[config.mk]
export PLATFORM = ihp-sg13g2
export DESIGN_NAME = logic_axi4_stream_demux_packet
export DESIGN_NICKNAME = d
export VERILOG_FILES = /design/src/rtl/logic_axi4_stream_demux_packet_pkg.sv /design/src/rtl/logic_axi4_stream_demux_packet_slice.sv /design/src/rtl/logic_axi4_stream_demux_packet.sv
export SDC_FILE = /design/constraint.sdc
export NUM_CORES = 1
export LEC_CHECK = 0
export ABC_AREA = 1
export CORE_MARGIN = 22
export CORE_UTILIZATION = 65
export DETAILED_ROUTE_END_ITERATION = 8
export DONT_BUFFER_PORTS = 1
export PLACE_DENSITY = 0.86
export SYNTH_ARGS = -nofsm -noshare
export SYNTH_HDL_FRONTEND = slang
export SYNTH_SLANG_ARGS = --single-unit
[constraint.sdc]
create_clock -name aclk -period 3.9 [get_ports aclk]
set_input_delay 0.39 -clock aclk [delete_from_list [all_inputs] [get_ports aclk]]
set_output_delay 0.39 -clock aclk [all_outputs]
set_load 0.05 [all_outputs]
[src/rtl/logic_axi4_stream_demux_packet_pkg.sv]
// rtl/logic_axi4_stream_demux_packet_pkg.sv - shared types and default route map for the packet demux
package logic_axi4_stream_demux_packet_pkg;

    typedef enum logic [1:0] {
        ROUTE_TDEST = 2'd0,
        ROUTE_TUSER = 2'd1,
        ROUTE_TID   = 2'd2
    } route_mode_t;

    typedef enum logic [1:0] {
        IDLE    = 2'd0,
        FORWARD = 2'd1,
        DROP    = 2'd2
    } state_t;

    typedef enum logic {
        UNMAPPED_DROP    = 1'b0,
        UNMAPPED_EXTRACT = 1'b1
    } unmapped_t;

    // Route maps are carried as one flat vector; entry i occupies bits [i*width +: width].
    localparam int MAP_BITS_MAX = 1024;

    // Identity map: entry i matches field value i.
    function automatic logic [MAP_BITS_MAX-1:0] init_map(input int outputs, input int width);
        logic [MAP_BITS_MAX-1:0] m;
        m = '0;
        for (int i = 0; i < outputs; i++) begin
            for (int b = 0; b < width; b++) begin
                if (i * width + b < MAP_BITS_MAX) begin
                    m[i * width + b] = ((i >> b) & 1) == 1;
                end
            end
        end
        return m;
    endfunction

endpackage

[src/rtl/logic_axi4_stream_demux_packet_slice.sv]
// rtl/logic_axi4_stream_demux_packet_slice.sv - one-stage output register slice
module logic_axi4_stream_demux_packet_slice #(
    parameter int WIDTH = 8
) (
    input  logic             clk,
    input  logic             rst,
    input  logic             load,
    input  logic [WIDTH-1:0] payload,
    output logic             tvalid,
    input  logic             tready,
    output logic [WIDTH-1:0] held
);

    // Valid flag: a load always wins, otherwise a completed handshake empties the stage.
    always_ff @(posedge clk) begin
        if (rst) begin
            tvalid <= 1'b0;
        end else if (load) begin
            tvalid <= 1'b1;
        end else if (tready) begin
            tvalid <= 1'b0;
        end
    end

    // Payload register needs no reset; it is only observed while tvalid is high.
    always_ff @(posedge clk) begin
        if (load) begin
            held <= payload;
        end
    end

endmodule

[src/rtl/logic_axi4_stream_demux_packet.sv]
// rtl/logic_axi4_stream_demux_packet.sv - packet-aware stream demux with route lock, drop policy and counters
module logic_axi4_stream_demux_packet
    import logic_axi4_stream_demux_packet_pkg::*;
#(
    parameter int OUTPUTS       = 4,
    parameter int TDATA_BYTES   = 4,
    parameter int TDEST_WIDTH   = 1,
    parameter int TUSER_WIDTH   = 1,
    parameter int TID_WIDTH     = 1,
    parameter int ROUTE_MODE    = 0,
    parameter int MAP_WIDTH     = (ROUTE_MODE == 2) ? TID_WIDTH :
                                  (ROUTE_MODE == 1) ? TUSER_WIDTH : TDEST_WIDTH,
    parameter logic [MAP_BITS_MAX-1:0] MAP = init_map(OUTPUTS, MAP_WIDTH),
    parameter int UNMAPPED      = 0,
    parameter int COUNTER_WIDTH = 16,
    localparam int TXN          = OUTPUTS + UNMAPPED
) (
    input  logic                             aclk,
    input  logic                             areset,
    input  logic                             rx_tvalid,
    output logic                             rx_tready,
    input  logic                             rx_tlast,
    input  logic [TDATA_BYTES*8-1:0]         rx_tdata,
    input  logic [TDATA_BYTES-1:0]           rx_tstrb,
    input  logic [TDATA_BYTES-1:0]           rx_tkeep,
    input  logic [TDEST_WIDTH-1:0]           rx_tdest,
    input  logic [TUSER_WIDTH-1:0]           rx_tuser,
    input  logic [TID_WIDTH-1:0]             rx_tid,
    output logic [TXN-1:0]                   tx_tvalid,
    input  logic [TXN-1:0]                   tx_tready,
    output logic [TXN-1:0]                   tx_tlast,
    output logic [TXN*TDATA_BYTES*8-1:0]     tx_tdata,
    output logic [TXN*TDATA_BYTES-1:0]       tx_tstrb,
    output logic [TXN*TDATA_BYTES-1:0]       tx_tkeep,
    output logic [TXN*TDEST_WIDTH-1:0]       tx_tdest,
    output logic [TXN*TUSER_WIDTH-1:0]       tx_tuser,
    output logic [TXN*TID_WIDTH-1:0]         tx_tid,
    output logic [COUNTER_WIDTH-1:0]         dropped_packets,
    output logic [COUNTER_WIDTH-1:0]         routed_packets
);

    localparam int SEL_W = (TXN > 1) ? $clog2(TXN) : 1;
    localparam int DW    = TDATA_BYTES * 8;
    localparam int PW    = 1 + DW + 2 * TDATA_BYTES + TDEST_WIDTH + TUSER_WIDTH + TID_WIDTH;

    logic [MAP_WIDTH-1:0] field;
    logic                 hit;
    logic                 route_drop;
    logic [SEL_W-1:0]     sel;
    logic [TXN-1:0]       slot_free;
    logic [TXN-1:0]       load;
    logic [PW-1:0]        rx_bits;
    logic                 cnt_drop;
    logic                 cnt_route;

    state_t           state, state_nxt;
    logic [SEL_W-1:0] lock, lock_nxt;

    assign field = (ROUTE_MODE == int'(ROUTE_TID))   ? MAP_WIDTH'(rx_tid)   :
                   (ROUTE_MODE == int'(ROUTE_TUSER)) ? MAP_WIDTH'(rx_tuser) :
                                                       MAP_WIDTH'(rx_tdest);

    assign slot_free = ~tx_tvalid | tx_tready;
    assign rx_bits   = {rx_tlast, rx_tdata, rx_tstrb, rx_tkeep, rx_tdest, rx_tuser, rx_tid};

    // Route lookup: scanning downward so the lowest matching entry is the last one written.
    always_comb begin
        hit = 1'b0;
        sel = '0;
        for (int i = OUTPUTS - 1; i >= 0; i--) begin
            if (MAP[i * MAP_WIDTH +: MAP_WIDTH] == field) begin
                hit = 1'b1;
                sel = SEL_W'(i);
            end
        end
        if (!hit && UNMAPPED == int'(UNMAPPED_EXTRACT)) begin
            sel = SEL_W'(OUTPUTS);
        end
        route_drop = !hit && (UNMAPPED == int'(UNMAPPED_DROP));
    end

    // Packet FSM: decides rx_tready, which slice loads, and which counter steps.
    always_comb begin
        state_nxt = state;
        lock_nxt  = lock;
        rx_tready = 1'b0;
        load      = '0;
        cnt_drop  = 1'b0;
        cnt_route = 1'b0;
        if (!areset) begin
            case (state)
                IDLE: begin
                    if (route_drop) begin
                        rx_tready = 1'b1;
                        if (rx_tvalid) begin
                            if (rx_tlast) begin
                                cnt_drop = 1'b1;
                            end else begin
                                state_nxt = DROP;
                            end
                        end
                    end else begin
                        rx_tready = slot_free[sel];
                        if (rx_tvalid && slot_free[sel]) begin
                            load[sel] = 1'b1;
                            if (rx_tlast) begin
                                cnt_route = 1'b1;
                            end else begin
                                state_nxt = FORWARD;
                                lock_nxt  = sel;
                            end
                        end
                    end
                end
                FORWARD: begin
                    rx_tready = slot_free[lock];
                    if (rx_tvalid && slot_free[lock]) begin
                        load[lock] = 1'b1;
                        if (rx_tlast) begin
                            cnt_route = 1'b1;
                            state_nxt = IDLE;
                        end
                    end
                end
                DROP: begin
                    rx_tready = 1'b1;
                    if (rx_tvalid && rx_tlast) begin
                        cnt_drop  = 1'b1;
                        state_nxt = IDLE;
                    end
                end
                default: begin
                    state_nxt = IDLE;
                end
            endcase
        end
    end

    // State and locked route register.
    always_ff @(posedge aclk) begin
        if (areset) begin
            state <= IDLE;
            lock  <= '0;
        end else begin
            state <= state_nxt;
            lock  <= lock_nxt;
        end
    end

    // Saturating status counters; each can step at most once per cycle.
    always_ff @(posedge aclk) begin
        if (areset) begin
            dropped_packets <= '0;
            routed_packets  <= '0;
        end else begin
            if (cnt_drop && (dropped_packets != {COUNTER_WIDTH{1'b1}})) begin
                dropped_packets <= dropped_packets + 1'b1;
            end
            if (cnt_route && (routed_packets != {COUNTER_WIDTH{1'b1}})) begin
                routed_packets <= routed_packets + 1'b1;
            end
        end
    end

    for (genvar g = 0; g < TXN; g++) begin : g_slice
        logic [PW-1:0] held;

        logic_axi4_stream_demux_packet_slice #(
            .WIDTH (PW)
        ) u_slice (
            .clk     (aclk),
            .rst     (areset),
            .load    (load[g]),
            .payload (rx_bits),
            .tvalid  (tx_tvalid[g]),
            .tready  (tx_tready[g]),
            .held    (held)
        );

        assign {tx_tlast[g],
                tx_tdata[g*DW +: DW],
                tx_tstrb[g*TDATA_BYTES +: TDATA_BYTES],
                tx_tkeep[g*TDATA_BYTES +: TDATA_BYTES],
                tx_tdest[g*TDEST_WIDTH +: TDEST_WIDTH],
                tx_tuser[g*TUSER_WIDTH +: TUSER_WIDTH],
                tx_tid[g*TID_WIDTH +: TID_WIDTH]} = held;
    end

endmodule

# After elaboration in Yosys (flattened, before gate mapping)
# Index checks and enable logic that the tools add are counted.
[op_classes] n_reduce_logical=14 n_eq_ne=9 n_shift=0 n_lt_le_gt_ge=4 n_addsub=2 div_mod_pow=0 n_bitwise=3 multipliers=0 muxes=37
[op_table] op="adder 16 x 1 -> 16 bit, second input constant" n=2
[op_table] op="inequality test 16 bit, second input constant" n=2
[op_table] op="two-way mux 1 bit" n=21
[op_table] op="two-way mux 4 bit" n=3
[op_table] op="two-way mux 2 bit" n=5
[op_table] op="inequality test 2 bit, second input constant" n=5
[op_table] op="case mux 4 bit (2 select lines)" n=1
[op_table] op="nonzero test 2 bit" n=4
[op_table] op="logical AND 1 bit" n=7
[op_table] op="< comparator 2 x 3 -> 1 bit, second input constant" n=2
[op_table] op="case mux 2 bit (3 select lines)" n=1
[op_table] op="AND reduction 5 bit" n=1
[op_table] op="binary-select mux 1 bit (select 2 bit)" n=2
[op_table] op="demux 1 bit (select 2 bit)" n=2
[op_table] op="greater-or-equal comparator 2 x 1 -> 1 bit, second input constant" n=2
[op_table] op="inverter 4 bit" n=1
[op_table] op="OR 4 bit" n=1
[op_table] op="case mux 1 bit (3 select lines)" n=1
[op_table] op="AND reduction 3 bit" n=1
[op_table] op="equality test 2 x 1 -> 1 bit, second input constant" n=1
[op_table] op="equality test 2 bit, second input constant" n=1
[op_table] op="zero test 2 bit" n=1
[op_table] op="case mux 1 bit (2 select lines)" n=1
[op_table] op="inverter 1 bit" n=1
[totals] ram_bits=0 output_inout_bits=213 wordCells=81 mem_bits_ro=0 latchBits=0 memories=0 reg_bits=216 input_bits=51

# Depth between registers and ports, before layout
# Gate-level depths: netlist (run 1).
[depth] ltp_word=9 mapped_depth=13 depth_no_buf=13

# Hierarchy
# A second synthesis (run 1) with hierarchy kept.
[hier_totals] hier_cells=926 area_unflattened_um2=15602.0
[by_module_without_submodules] module="logic_axi4_stream_demux_packet_slice" seq_area_each_um2=2204.5 n_inst=4 cells_each=192 area_each_um2=3385.7
[by_module_without_submodules] module="logic_axi4_stream_demux_packet" seq_area_each_um2=881.8 n_inst=1 cells_each=158 area_each_um2=2059.3

# Worst setup path after synthesis (run 1)
# Ideal clock, no wire load.
[synth_path] path_kind="reg-to-reg" start="register routed_packets[0]" end="register routed_packets[5]" synth_period_minus_slack_ns=1.854 t_arrival_ns=1.733 setup_time_ns=0.120 path_stages_with_launch=13 n_path_buf=2 required_ns=3.780 path_slack_ns=2.046 cell_sequence="dfrbpq_1 nand2_2 nor3_2 nand4_1 nor3_2 nand3_1 nor3_2 nand3_1 buf_4 nand2_2 buf_8 nand3_1 nand2_1"
[synth_via] elab_chain_cells=2 word_cells_on_any_way=3 classes_between="1 x add/sub; 1 x eq/ne; 1 x reduce/logical"
[synth_rtl] item="start: declaration" line_no="logic_axi4_stream_demux_packet.sv:39" text="output logic [COUNTER_WIDTH-1:0] routed_packets"
[synth_rtl] item="start signal: assignment" line_no="logic_axi4_stream_demux_packet.sv:160" text="routed_packets <= routed_packets + 1'b1;"
[synth_rtl] item="parallel branches: the longest is 2 deep, another holds adder 16 x 1 -> 16 bit"
# Several ways; the timed one is not identified.
# A chain may end at the register's enable or synchronous reset.

# Final worst setup path (run 1)
[layout_path] start="register routed_packets[0]" end="register routed_packets[4]"
# The elaborated chain is that of the path after synthesis.

==> results.py, run 1 <==
metrics = {
    "outcome": {
        "status": "finished with violations",
        "violated_checks": "fanout limit",
    },
    "placed_design": {
        "io_buffer_count": 0,
        "place_hpwl_um": 16750,
        "gpl.final_weighted_congestion": 0.5585,
        "dpl_cell_area_sq_mm": 0.009796,
    },
    "clock_tree": {
        "clock_tree.root_cell": "buf_4",
        "cts_buffer_depth": 2,
        "hold_buffers": 0,
        "path_clk_slew_ns": 0.04,
        "numCtsBuffers": 17,
        "clk_latency_ns": 0.34,
        "tritoncts": "built",
        "post_cts.repair.setup_buffers": 0,
        "htree_levels": 4,
        "cts_num_sinks": 108,
        "postCtsResizedCells": 0,
    },
    "flow_run": {
        "maxCapViolCount": 0,
    },
    "timing": {
        "timing.final.crit_period_ns": 2.303,
        "timing.clock.skew_ns": 0.003874,
        "slew-limit-headroom": 0.8051,
        "tns_ns": 0,
        "hold_viol": 0,
        "timing_worst_slew_pin_value_ns": 0.4888,
        "slew_violations": 0,
        "finalHoldWorstSlack_ns": 0.1039,
        "drv_fanout": 1,
        "setup_viol_count_final": 0,
        "period_utilization_post_route": 0.5904,
        "rsz_0062_raised_after_global_routing": "false",
        "fmax_mhz": 434.3,
    },
    "route": {
        "wl_per_cell_um": 27.48,
        "detail_route.drc_violations": 0,
        "postRouteAntennaNets": 0,
        "dr_total_vias": 3516,
        "vias_per_cell": 4.931,
        "dr.first_iter.drc_count": 213,
        "detail_route.wirelength.metal2_um": 11430,
        "wl_metal4_um": 296,
        "drt_pass1_iterations": 4,
        "wl_metal3_um": 7871,
        "routed_wirelength_um": 19590,
    },
    "hold_path": {
        "worstHoldPathCells": 1,
        "worst_hold_path.endpoint": "routed_packets[11]",
        "hold_class": "primary input to flip-flop",
        "worst_hold_path_startpoint": "areset",
    },
    "die": {
        "height_of_the_die_um": 161.8,
        "placeableCoreArea_sq_mm": 0.01334,
        "ioPinCount": 264,
        "std_cell_rows": 30,
        "die_area_sq_mm": 0.02618,
        "initial_utilization": 0.6765,
        "die_width_um": 161.8,
        "tap-cell-count": 0,
    },
    "synthesis": {
        "yosysWarnings": 2,
        "post_synth.cell_area_avg_sq_um": 15.53,
        "syn_inst": 581,
        "post_synth_mux_area_share": 0,
        "synth.yosys.seq_area_share": 0.5865,
        "synth-compound-area-share": 0.1080,
        "synth_top_cell_area_share": 0.5865,
        "synth.ff_latch_count": 108,
        "yosys.area_share.xor_xnor": 0.01287,
        "main_combinational_cell_family_by_area_after_synthesis": "buffers and inverters",
        "cell_area_after_technology_mapping_sq_mm": 0.009021,
        "area_fraction_in_and_or_nand_and_nor_cells_after_synthesis": 0.1450,
        "yosys.area.top_type": "dfrbpq_1",
        "synthDistinctLibCells": 22,
        "post_synth_main_area_contributors": "dfrbpq_1 59%, buf_1 10%, o21ai_1 9.6%",
    },
    "setup_path": {
        "max_fo_critical_path": 8,
        "worst-r2r-setup-slack_ns": 1.60,
        "critPathSlowestCell": "dfrbpq_1",
        "crit_arrival_ns": 2.52,
        "regToRegEndpoint": "routed_packets[4]",
        "worst_ep_required_time_ns": 4.12,
        "crit_type": "flip-flop to flip-flop",
        "crit_path_end_kind": "flip-flop",
        "startpoint_type": "flip-flop",
        "worst_r2r_startpoint": "routed_packets[0]",
        "max_stage_delay_ns": 0.39,
        "ordered_list_of_cells_on_the_worst_path": "nand2_2, nor3_2, nand4_1, nor3_2, nand3_1, nor3_2, nand3_1, nand2_2, buf_1, nand3_1, nand2_1",
        "worst_r2r_path_depth": 11,
    },
    "global_route": {
        "via_count_of_the_first_global_routing_pass": 3531,
        "gr-usage-all-layers": 0.09933,
        "number_of_antenna_violations_at_the_first_check_in_global_routing": 0,
        "grt_first_pass_wirelength_um": 28140,
        "global_route_overflow": 0,
        "maximum_number_of_pins_on_one_net_before_global_route_repair": 17,
    },
    "power_and_ir_drop": {
        "pwr_density_cell_mw_per_mm2": 302.1,
        "leakage_nw": 245.2,
        "p_total_mw": 3.084,
        "ir_worst_vdd_v": 0.005911,
    },
    "cells_and_area": {
        "num_antenna_cells": 0,
        "layout_area_overhead_pct": 13.17,
        "commonest_non_fill_non_tap_cell_in_the_layout": "nand2_1",
        "finalInstanceArea_sq_mm": 0.01021,
        "drive_above_1_share": 0.03506,
        "final_cell_mix": "118 x nand2_1, 108 x dfrbpq_1, 108 x tiehi, 106 x tielo, 95 x o21ai_1",
        "fill_cell_total_of_the_finished_layout": 564,
        "nets": 762,
    },
}
## final cells by class
cell class	instances	area, sq um	share of cell area
Sequential cell	108	5291	0.5182
Multi-Input combinational cell	279	2399	0.2349
Tie cell	214	1553	0.1521
Clock buffer	17	391.9	0.03839
Inverter	60	328.4	0.03217
Timing Repair Buffer	31	225.0	0.02204
Clock inverter	4	21.77	0.002133
## worst max-delay path: cells and delay by family (launching register included)
kind          cells  cell delay (ns)
buf+inv           1             0.19
simple gates     10             1.60
flops             1             0.39
## registers in the layout, indices dropped and copies added, names as in the netlist
signal                  count
g_slice.u_slice.held       88
g_slice.u_slice.tvalid      2
lock                        1
routed_packets             16
state                       1
## metrics by stage
stage / utilization / std cells / setup WS (ns)
detailed placement: 0.7346 / 692 / 1.615
finish: 0.7656 / 713 / 1.597
floorplan: - / 793 / 2.046
global placement: 0.7346 / 692 / 1.757
CTS: 0.7656 / 713 / 1.610
global route: 0.7656 / 713 / 1.317
## worst max-delay path by stage
stage / start / end / slack [ns] / cells after the start
after floorplan: routed_packets[0] / routed_packets[5] / 2.05 / 12
after global placement: routed_packets[0] / routed_packets[9] / 1.76 / 11
after detailed placement: routed_packets[0] / routed_packets[4] / 1.62 / 11
after CTS: routed_packets[0] / routed_packets[4] / 1.61 / 11
after global routing: routed_packets[2] / routed_packets[4] / 1.32 / 11
final: routed_packets[0] / routed_packets[4] / 1.60 / 11
## synthesized netlist by cell type
cell type and number:
a21o_1 1, a21oi_1 11, buf_1 129, buf_4 2
buf_8 1, dfrbpq_1 108, inv_1 59, inv_2 1
nand2_1 118, nand2_2 2, nand2b_1 1, nand3_1 18
nand4_1 5, nor2_1 8, nor2b_1 6, nor3_1 1
nor3_2 5, o21ai_1 95, tiehi 1, tielo 1
xnor2_1 5, xor2_1 3
## routing by layer
metal   up-vias  GRT usage  share of wire
Metal4        0          0          0.015
Metal5        -          0              0
Metal1     1864          -              -
Metal3       64     0.1392           0.40
Metal2     1588     0.2749           0.58
## where the power goes
| group | total, mW | internal [mW] | switching [mW] |
|---|---|---|---|
| sequential | 2.24 | 1.78 | 0.464 |
| clock | 0.565 | 0.313 | 0.253 |
| combinational | 0.278 | 0.0614 | 0.217 |
| total | 3.08 | 2.15 | 0.933 |
## cells by family after synthesis
group / after synthesis
other cells: 2
xor+xnor: 8
flops: 108
simple gates: 164
buf+inv: 192
compound gates: 107
Note: power is estimated with default switching activity, not from simulation.
==> inputs of run 2 (changes only) <==
--- a/config.mk
+++ b/config.mk
@@ -7,10 +7,10 @@
 export LEC_CHECK = 0
 export ABC_AREA = 1
 export CORE_MARGIN = 22
-export CORE_UTILIZATION = 65
+export CORE_UTILIZATION = 55
 export DETAILED_ROUTE_END_ITERATION = 8
 export DONT_BUFFER_PORTS = 1
-export PLACE_DENSITY = 0.86
+export PLACE_DENSITY = 0.77
 export SYNTH_ARGS = -nofsm -noshare
 export SYNTH_HDL_FRONTEND = slang
 export SYNTH_SLANG_ARGS = --single-unit
==> constraint.sdc (replaced) <==
create_clock -name aclk -period 2 [get_ports aclk]
set_input_delay 0.2 -clock aclk [delete_from_list [all_inputs] [get_ports aclk]]
set_output_delay 0.2 -clock aclk [all_outputs]
set_load 0.05 [all_outputs]
==> results.py, run 2 (same netlist as run 1, synthesis figures left out) <==
metrics = {
    "outcome": {
        "status": "finished with violations",
        "violated_checks": "fanout limit",
    },
    "power_and_ir_drop": {
        "part_of_the_power_in_the_clock_network": 0.183,
        "share_seq_of_total_power": 0.716,
        "ir_worst_vdd_v": 0.01195,
        "intPower_mw": 4.246,
        "power.share.combinational": 0.100,
        "pwr_density_cell_mw_per_mm2": 547.3,
        "sw_frac_of_total": 0.3032,
        "p_sw_mw": 1.848,
        "leakage_nw": 369.9,
    },
    "clock_tree": {
        "cts_buffer_depth": 2,
        "tritoncts": "built",
        "path_clk_slew_ns": 0.04,
        "cts_num_sinks": 108,
        "clock_tree.root_cell": "buf_4",
        "clk_latency_ns": 0.33,
        "numCtsBuffers": 17,
        "htree_levels": 4,
    },
    "cells_and_area": {
        "layout.core_utilization": 0.6991,
        "fill_cell_total_of_the_finished_layout": 700,
        "num_antenna_cells": 0,
        "drive_above_1_share": 0.03959,
        "nets": 832,
        "seqCellArea_sq_mm": 0.005291,
        "commonest_non_fill_non_tap_cell_in_the_layout": "nand2_1",
        "largest_reg_flops": 88,
        "reg.largest.list": "g_slice.u_slice.held (88), routed_packets (16), g_slice.u_slice.tvalid (2)",
        "instances_no_fill": 783,
        "layout_area_overhead_pct": 23.43,
        "multi_input_area_sq_mm": 0.002402,
        "regMostFlops": "g_slice.u_slice.held",
        "final_cell_mix": "117 x nand2_1, 108 x dfrbpq_1, 108 x tiehi, 106 x tielo, 95 x o21ai_1",
    },
    "timing": {
        "setup_viol_count_final": 0,
        "slew_violations": 0,
        "period_utilization_post_route": 0.8940,
        "fmax_mhz": 559.3,
        "drv_fanout": 1,
        "setup_ws_ns": 0.2120,
        "timing_worst_slew_pin_value_ns": 0.4700,
        "timing.clock.skew_ns": 0.004053,
        "hold_viol": 0,
        "timing.final.crit_period_ns": 1.788,
        "slew-limit-headroom": 0.8125,
    },
    "route": {
        "dr.first_iter.drc_count": 166,
        "postRouteAntennaNets": 0,
        "dr_total_vias": 3762,
        "wl_metal4_um": 567,
        "route.top_layer_used": "Metal4",
        "drt_pass1_iterations": 4,
        "routed_wirelength_um": 20860,
        "wl_metal3_um": 8892,
        "vias_per_cell": 4.805,
        "wl_per_cell_um": 26.64,
        "detail_route.wirelength.metal2_um": 11400,
        "detail_route.drc_violations": 0,
    },
    "die": {
        "initial_utilization": 0.5664,
        "ioPinCount": 264,
        "tap-cell-count": 0,
        "placeableCoreArea_sq_mm": 0.01593,
        "std_cell_rows": 33,
        "die_width_um": 172.1,
        "height_of_the_die_um": 172.1,
        "die_area_sq_mm": 0.02961,
    },
    "setup_path": {
        "ordered_list_of_cells_on_the_worst_path": "nand2_2, nor3_2, nand4_1, buf_2, nor3_2, nand3_1, nor3_2, nand3_1, nand2_2, buf_2, inv_2, nor2_1, nor2_1",
        "startpoint_type": "flip-flop",
        "crit_path_end_kind": "flip-flop",
        "worst_path_most_repeated_cell": "nor3_2",
        "max_fo_critical_path": 8,
        "crit_type": "flip-flop to flip-flop",
        "max_stage_delay_ns": 0.19,
        "crit_arrival_ns": 2.00,
        "critPathSlowestCell": "dfrbpq_1",
        "worst_ep_required_time_ns": 2.22,
    },
    "placed_design": {
        "preCtsSetupSlack_ns": 0.1048,
        "io_buffer_count": 0,
        "gpl.final_weighted_congestion": 0.6304,
        "post-place-cells": 713,
        "place_hpwl_um": 16710,
    },
    "global_route": {
        "gr-usage-all-layers": 0.09077,
        "via_count_of_the_first_global_routing_pass": 3775,
        "grt_first_pass_wirelength_um": 28780,
        "number_of_antenna_violations_at_the_first_check_in_global_routing": 0,
        "maximum_number_of_pins_on_one_net_before_global_route_repair": 17,
        "global_route_overflow": 0,
    },
    "flow_run": {
        "maxCapViolCount": 0,
    },
    "hold_path": {
        "hold_class": "primary input to flip-flop",
    },
}
run 2: cell types whose count changed in the layout (fill, tap and decap cells not counted), sizes merged:
cell | before | now
buf | 48 | 74
dlygate4sd3 | 0 | 44
run 2: power groups by stage:
stage,Sequential (mW),Clock (mW),Combinational [mW]
5_1_grt,4.41,1.22,0.684
4_1_cts,4.38,1.15,0.580
3_3_place_gp,4.40,0,0.503
3_5_place_dp,4.41,0,0.528
2_1_floorplan,4.28,0,0.495
6_report,4.36,1.12,0.612
run 2: per-layer routing:
layer | up-vias | track usage
Metal1 | 2008 | -
Metal2 | 1650 | 0.2307
Metal3 | 104 | 0.1409
Metal4 | 0 | 0.002358
Metal5 | - | 0
run 2: what timing repair did:
action,in CTS,in global routing
setup endpoints to repair,0,12
setup buffers,0,5
endpoints found under the hold margin,61,8
resized for setup,0,1
hold buffers,38,6
run 2: final timing paths:
path | from | end | slack, ns | cells past startpoint
setup / recovery | routed_packets[1] | routed_packets[0] | 0.21 | 13
hold / removal | rx_tdata[30] | g_slice[0].u_slice.held[41] | 0.03 | 2
setup reg to reg | routed_packets[1] | routed_packets[0] | 0.21 | 13
hold reg to reg | lock[0] | lock[0] | 0.33 | 2
run 2: metrics by stage:
step           power [mW]  hold slack [ns]  setup TNS, ns  cell area [sq um]
3_5_place_dp        4.940           0.2645              0               9961
5_1_grt             6.307         0.001352       -0.02307              11140
6_report            6.094          0.02980              0              11140
2_1_floorplan       4.777           0.2894              0              10560
3_3_place_gp        4.904           0.2628              0               9954
4_1_cts             6.115        0.0009601              0              11000
run 2: critical path: cells and delay by family (launching register included):
family	cells	cell delay, ns
AND/OR/NAND/NOR	10	1.14
buffers and inverters	3	0.34
flip-flops	1	0.19
run 2: area by class of cell:
class | count | share of cell area
inverters | 60 | 0.02949
repair buffers | 101 | 0.1030
flip-flops and latches | 108 | 0.4751
clock inverters | 4 | 0.001955
multi-input cells | 279 | 0.2157
tie cells | 214 | 0.1395
clock buffers | 17 | 0.03520
==> inputs of run 3 (changes only) <==
--- a/config.mk
+++ b/config.mk
@@ -7,10 +7,11 @@
 export LEC_CHECK = 0
 export ABC_AREA = 1
 export CORE_MARGIN = 22
-export CORE_UTILIZATION = 55
+export CORE_UTILIZATION = 59
 export DETAILED_ROUTE_END_ITERATION = 8
 export DONT_BUFFER_PORTS = 1
-export PLACE_DENSITY = 0.77
+export PLACE_DENSITY = 0.79
 export SYNTH_ARGS = -nofsm -noshare
 export SYNTH_HDL_FRONTEND = slang
+export SYNTH_HIERARCHICAL = 1
 export SYNTH_SLANG_ARGS = --single-unit
==> results.py, run 3 <==
metrics = {
    "outcome": {
        "status": "finished with violations",
        "violated_checks": "fanout limit",
    },
    "setup_path": {
        "startpoint_type": "flip-flop",
        "crit_arrival_ns": 2.09,
        "max_fo_critical_path": 7,
        "worst_ep_required_time_ns": 2.24,
        "crit_type": "flip-flop to flip-flop",
        "crit_path_end_kind": "flip-flop",
    },
    "synthesis": {
        "yosys.area.top_type": "dfrbpq_1",
        "synth.most_common_cell": "nand2_1",
        "synthDistinctLibCells": 27,
        "synth.yosys.seq_area_share": 0.6217,
        "synth_top_cells_by_count": "206 x nand2_1, 204 x inv_1, 198 x dfrbpq_1",
        "cell_area_after_technology_mapping_sq_mm": 0.01560,
        "yosysWarnings": 7,
        "post_synth.cell_area_avg_sq_um": 16.85,
        "post_synth_main_area_contributors": "dfrbpq_1 62%, o21ai_1 10%, nand2_1 9.6%",
        "syn_inst": 926,
        "synth.ff_latch_count": 198,
        "ys_dominant_reg_cell": "dfrbpq_1",
        "synth_top_cell_area_share": 0.6217,
    },
    "clock_tree": {
        "clk_latency_ns": 0.37,
        "tritoncts": "built",
        "numCtsBuffers": 49,
        "cts_num_sinks": 198,
        "cts_buffer_depth": 3,
        "clock_tree.root_cell": "buf_8",
        "path_clk_slew_ns": 0.03,
        "htree_levels": 5,
        "postCtsResizedCells": 0,
    },
    "global_route": {
        "number_of_antenna_violations_at_the_first_check_in_global_routing": 0,
        "gr-usage-all-layers": 0.1087,
        "global_route_overflow": 0,
        "grt_first_pass_wirelength_um": 51690,
        "via_count_of_the_first_global_routing_pass": 6592,
        "maximum_number_of_pins_on_one_net_before_global_route_repair": 90,
    },
    "flow_run": {
        "maxCapViolCount": 0,
    },
    "timing": {
        "timing.clock.skew_ns": 0.009016,
        "fmax_mhz": 541.7,
        "setup_ws_ns": 0.1538,
        "finalHoldWorstSlack_ns": 0.03752,
        "hold_viol": 0,
        "tns_ns": 0,
        "rsz_0062_raised_after_global_routing": "false",
        "drv_fanout": 1,
        "slew_violations": 0,
        "period_utilization_post_route": 0.9231,
        "timing_worst_slew_pin_value_ns": 0.5154,
        "slew-limit-headroom": 0.7945,
        "timing.final.crit_period_ns": 1.846,
        "setup_viol_count_final": 0,
    },
    "route": {
        "drt_pass1_iterations": 4,
        "vias_per_cell": 5.312,
        "wl_per_cell_um": 28.59,
        "routed_wirelength_um": 35450,
        "detail_route.drc_violations": 0,
        "dr_total_vias": 6587,
        "postRouteAntennaNets": 0,
        "dr.first_iter.drc_count": 382,
    },
    "placed_design": {
        "place_hpwl_um": 25010,
        "preCtsSetupSlack_ns": 0.1890,
        "io_buffer_count": 0,
        "gpl.final_weighted_congestion": 0.5717,
    },
    "die": {
        "std_cell_rows": 42,
        "ioPinCount": 264,
        "placeableCoreArea_sq_mm": 0.02576,
        "die_area_sq_mm": 0.04269,
        "initial_utilization": 0.6057,
        "tap-cell-count": 0,
        "height_of_the_die_um": 206.6,
        "die_width_um": 206.6,
    },
    "cells_and_area": {
        "layout.core_utilization": 0.7389,
        "fill_cell_total_of_the_finished_layout": 1026,
        "largest_reg_flops": 176,
        "seqCellArea_sq_mm": 0.009700,
        "num_antenna_cells": 0,
        "regMostFlops": "g_slice.u_slice/held",
        "commonest_non_fill_non_tap_cell_in_the_layout": "inv_1",
        "multi_input_area_sq_mm": 0.003834,
        "layout_area_overhead_pct": 21.99,
        "final_cell_mix": "210 x inv_1, 206 x nand2_1, 198 x dfrbpq_1, 198 x tiehi, 180 x o21ai_1",
        "nets": 1287,
        "drive_above_1_share": 0.05403,
        "reg.largest.list": "g_slice.u_slice/held (176), routed_packets (16), g_slice.u_slice/tvalid (4)",
    },
    "hold_path": {
        "hold_class": "primary input to flip-flop",
    },
    "power_and_ir_drop": {
        "leakage_nw": 565.4,
        "ir_worst_vdd_v": 0.005135,
        "pwr_density_cell_mw_per_mm2": 615.5,
        "p_total_mw": 11.71,
    },
}
## run 3: cell count changes after synthesis, moves of 9 or more
cell,change
nand2_1,+88
dfrbpq_1,+90
o21ai_1,+85
inv_1,+145
buf_2,+20
buf_1,-111
a21oi_1,+9
## run 3: cell type report
class                      count  share of cell area
timing repair buffer         108             0.06673
clock inverter                 6            0.001716
clock buffer                  49             0.07903
tie                          216             0.08236
sequential                   198              0.5096
inverter                     206             0.05910
multi-input combinational    457              0.2014
## run 3: timing repair
| item | CTS | global route |
|---|---|---|
| endpoints found under the setup margin | 0 | 1 |
| setup buffers | 0 | 1 |
| endpoints found under the hold margin | 102 | 0 |
| hold buffers | 49 | 0 |
## run 3: metrics by stage
stage / std cells / area [sq um]
after floorplan: 1136 / 17130
after global placement: 1133 / 16670
after detailed placement: 1133 / 16670
after CTS: 1237 / 19010
after global routing: 1240 / 19030
final: 1240 / 19030
## run 3: path summary, 6_finish.rpt
path	slack [ns]	end	start	cells past startpoint
max	0.15	routed_packets[13]	routed_packets[1]	13
min	0.04	lock[0]	rx_tlast	2
max reg2reg	0.15	routed_packets[13]	routed_packets[1]	13
min reg2reg	0.31	lock[0]	lock[0]	2
## run 3: kinds of logic after synthesis
logic type                share of synthesized area
buffers and inverters                        0.1298
and+or+nand+nor                              0.1222
AOI/OAI and AO/OA                            0.1179
DFF                                          0.6217
xor gates and xnor gates                   0.005582
other                                      0.002791
## run 3: critical path, stage by stage (launching register included)
cell      delay (ns)
dfrbpq_1        0.19
nand2_2         0.07
nor3_2          0.10
nand4_1         0.15
nor3_2          0.20
nand4_1         0.14
buf_2           0.12
nor3_2          0.10
nand3_1         0.13
buf_1           0.14
buf_1           0.17
nand2_1         0.06
nand2_1         0.06
a21oi_1         0.08
## run 3: layer usage
metal / global-route usage / up-vias / wire, um
Metal1: - / 3373 / -
Metal2: 0.2729 / 3024 / 18740
Metal3: 0.1703 / 186 / 15510
Metal4: 0.003236 / 4 / 1198
Metal5: 0 / - / 3
## run 3: power breakdown
part           internal (mW)  switching [mW]  total [mW]
clock                   2.38            1.20        3.59
combinational          0.248           0.416       0.664
sequential              6.11            1.36        7.47
total                   8.74            2.98        11.7
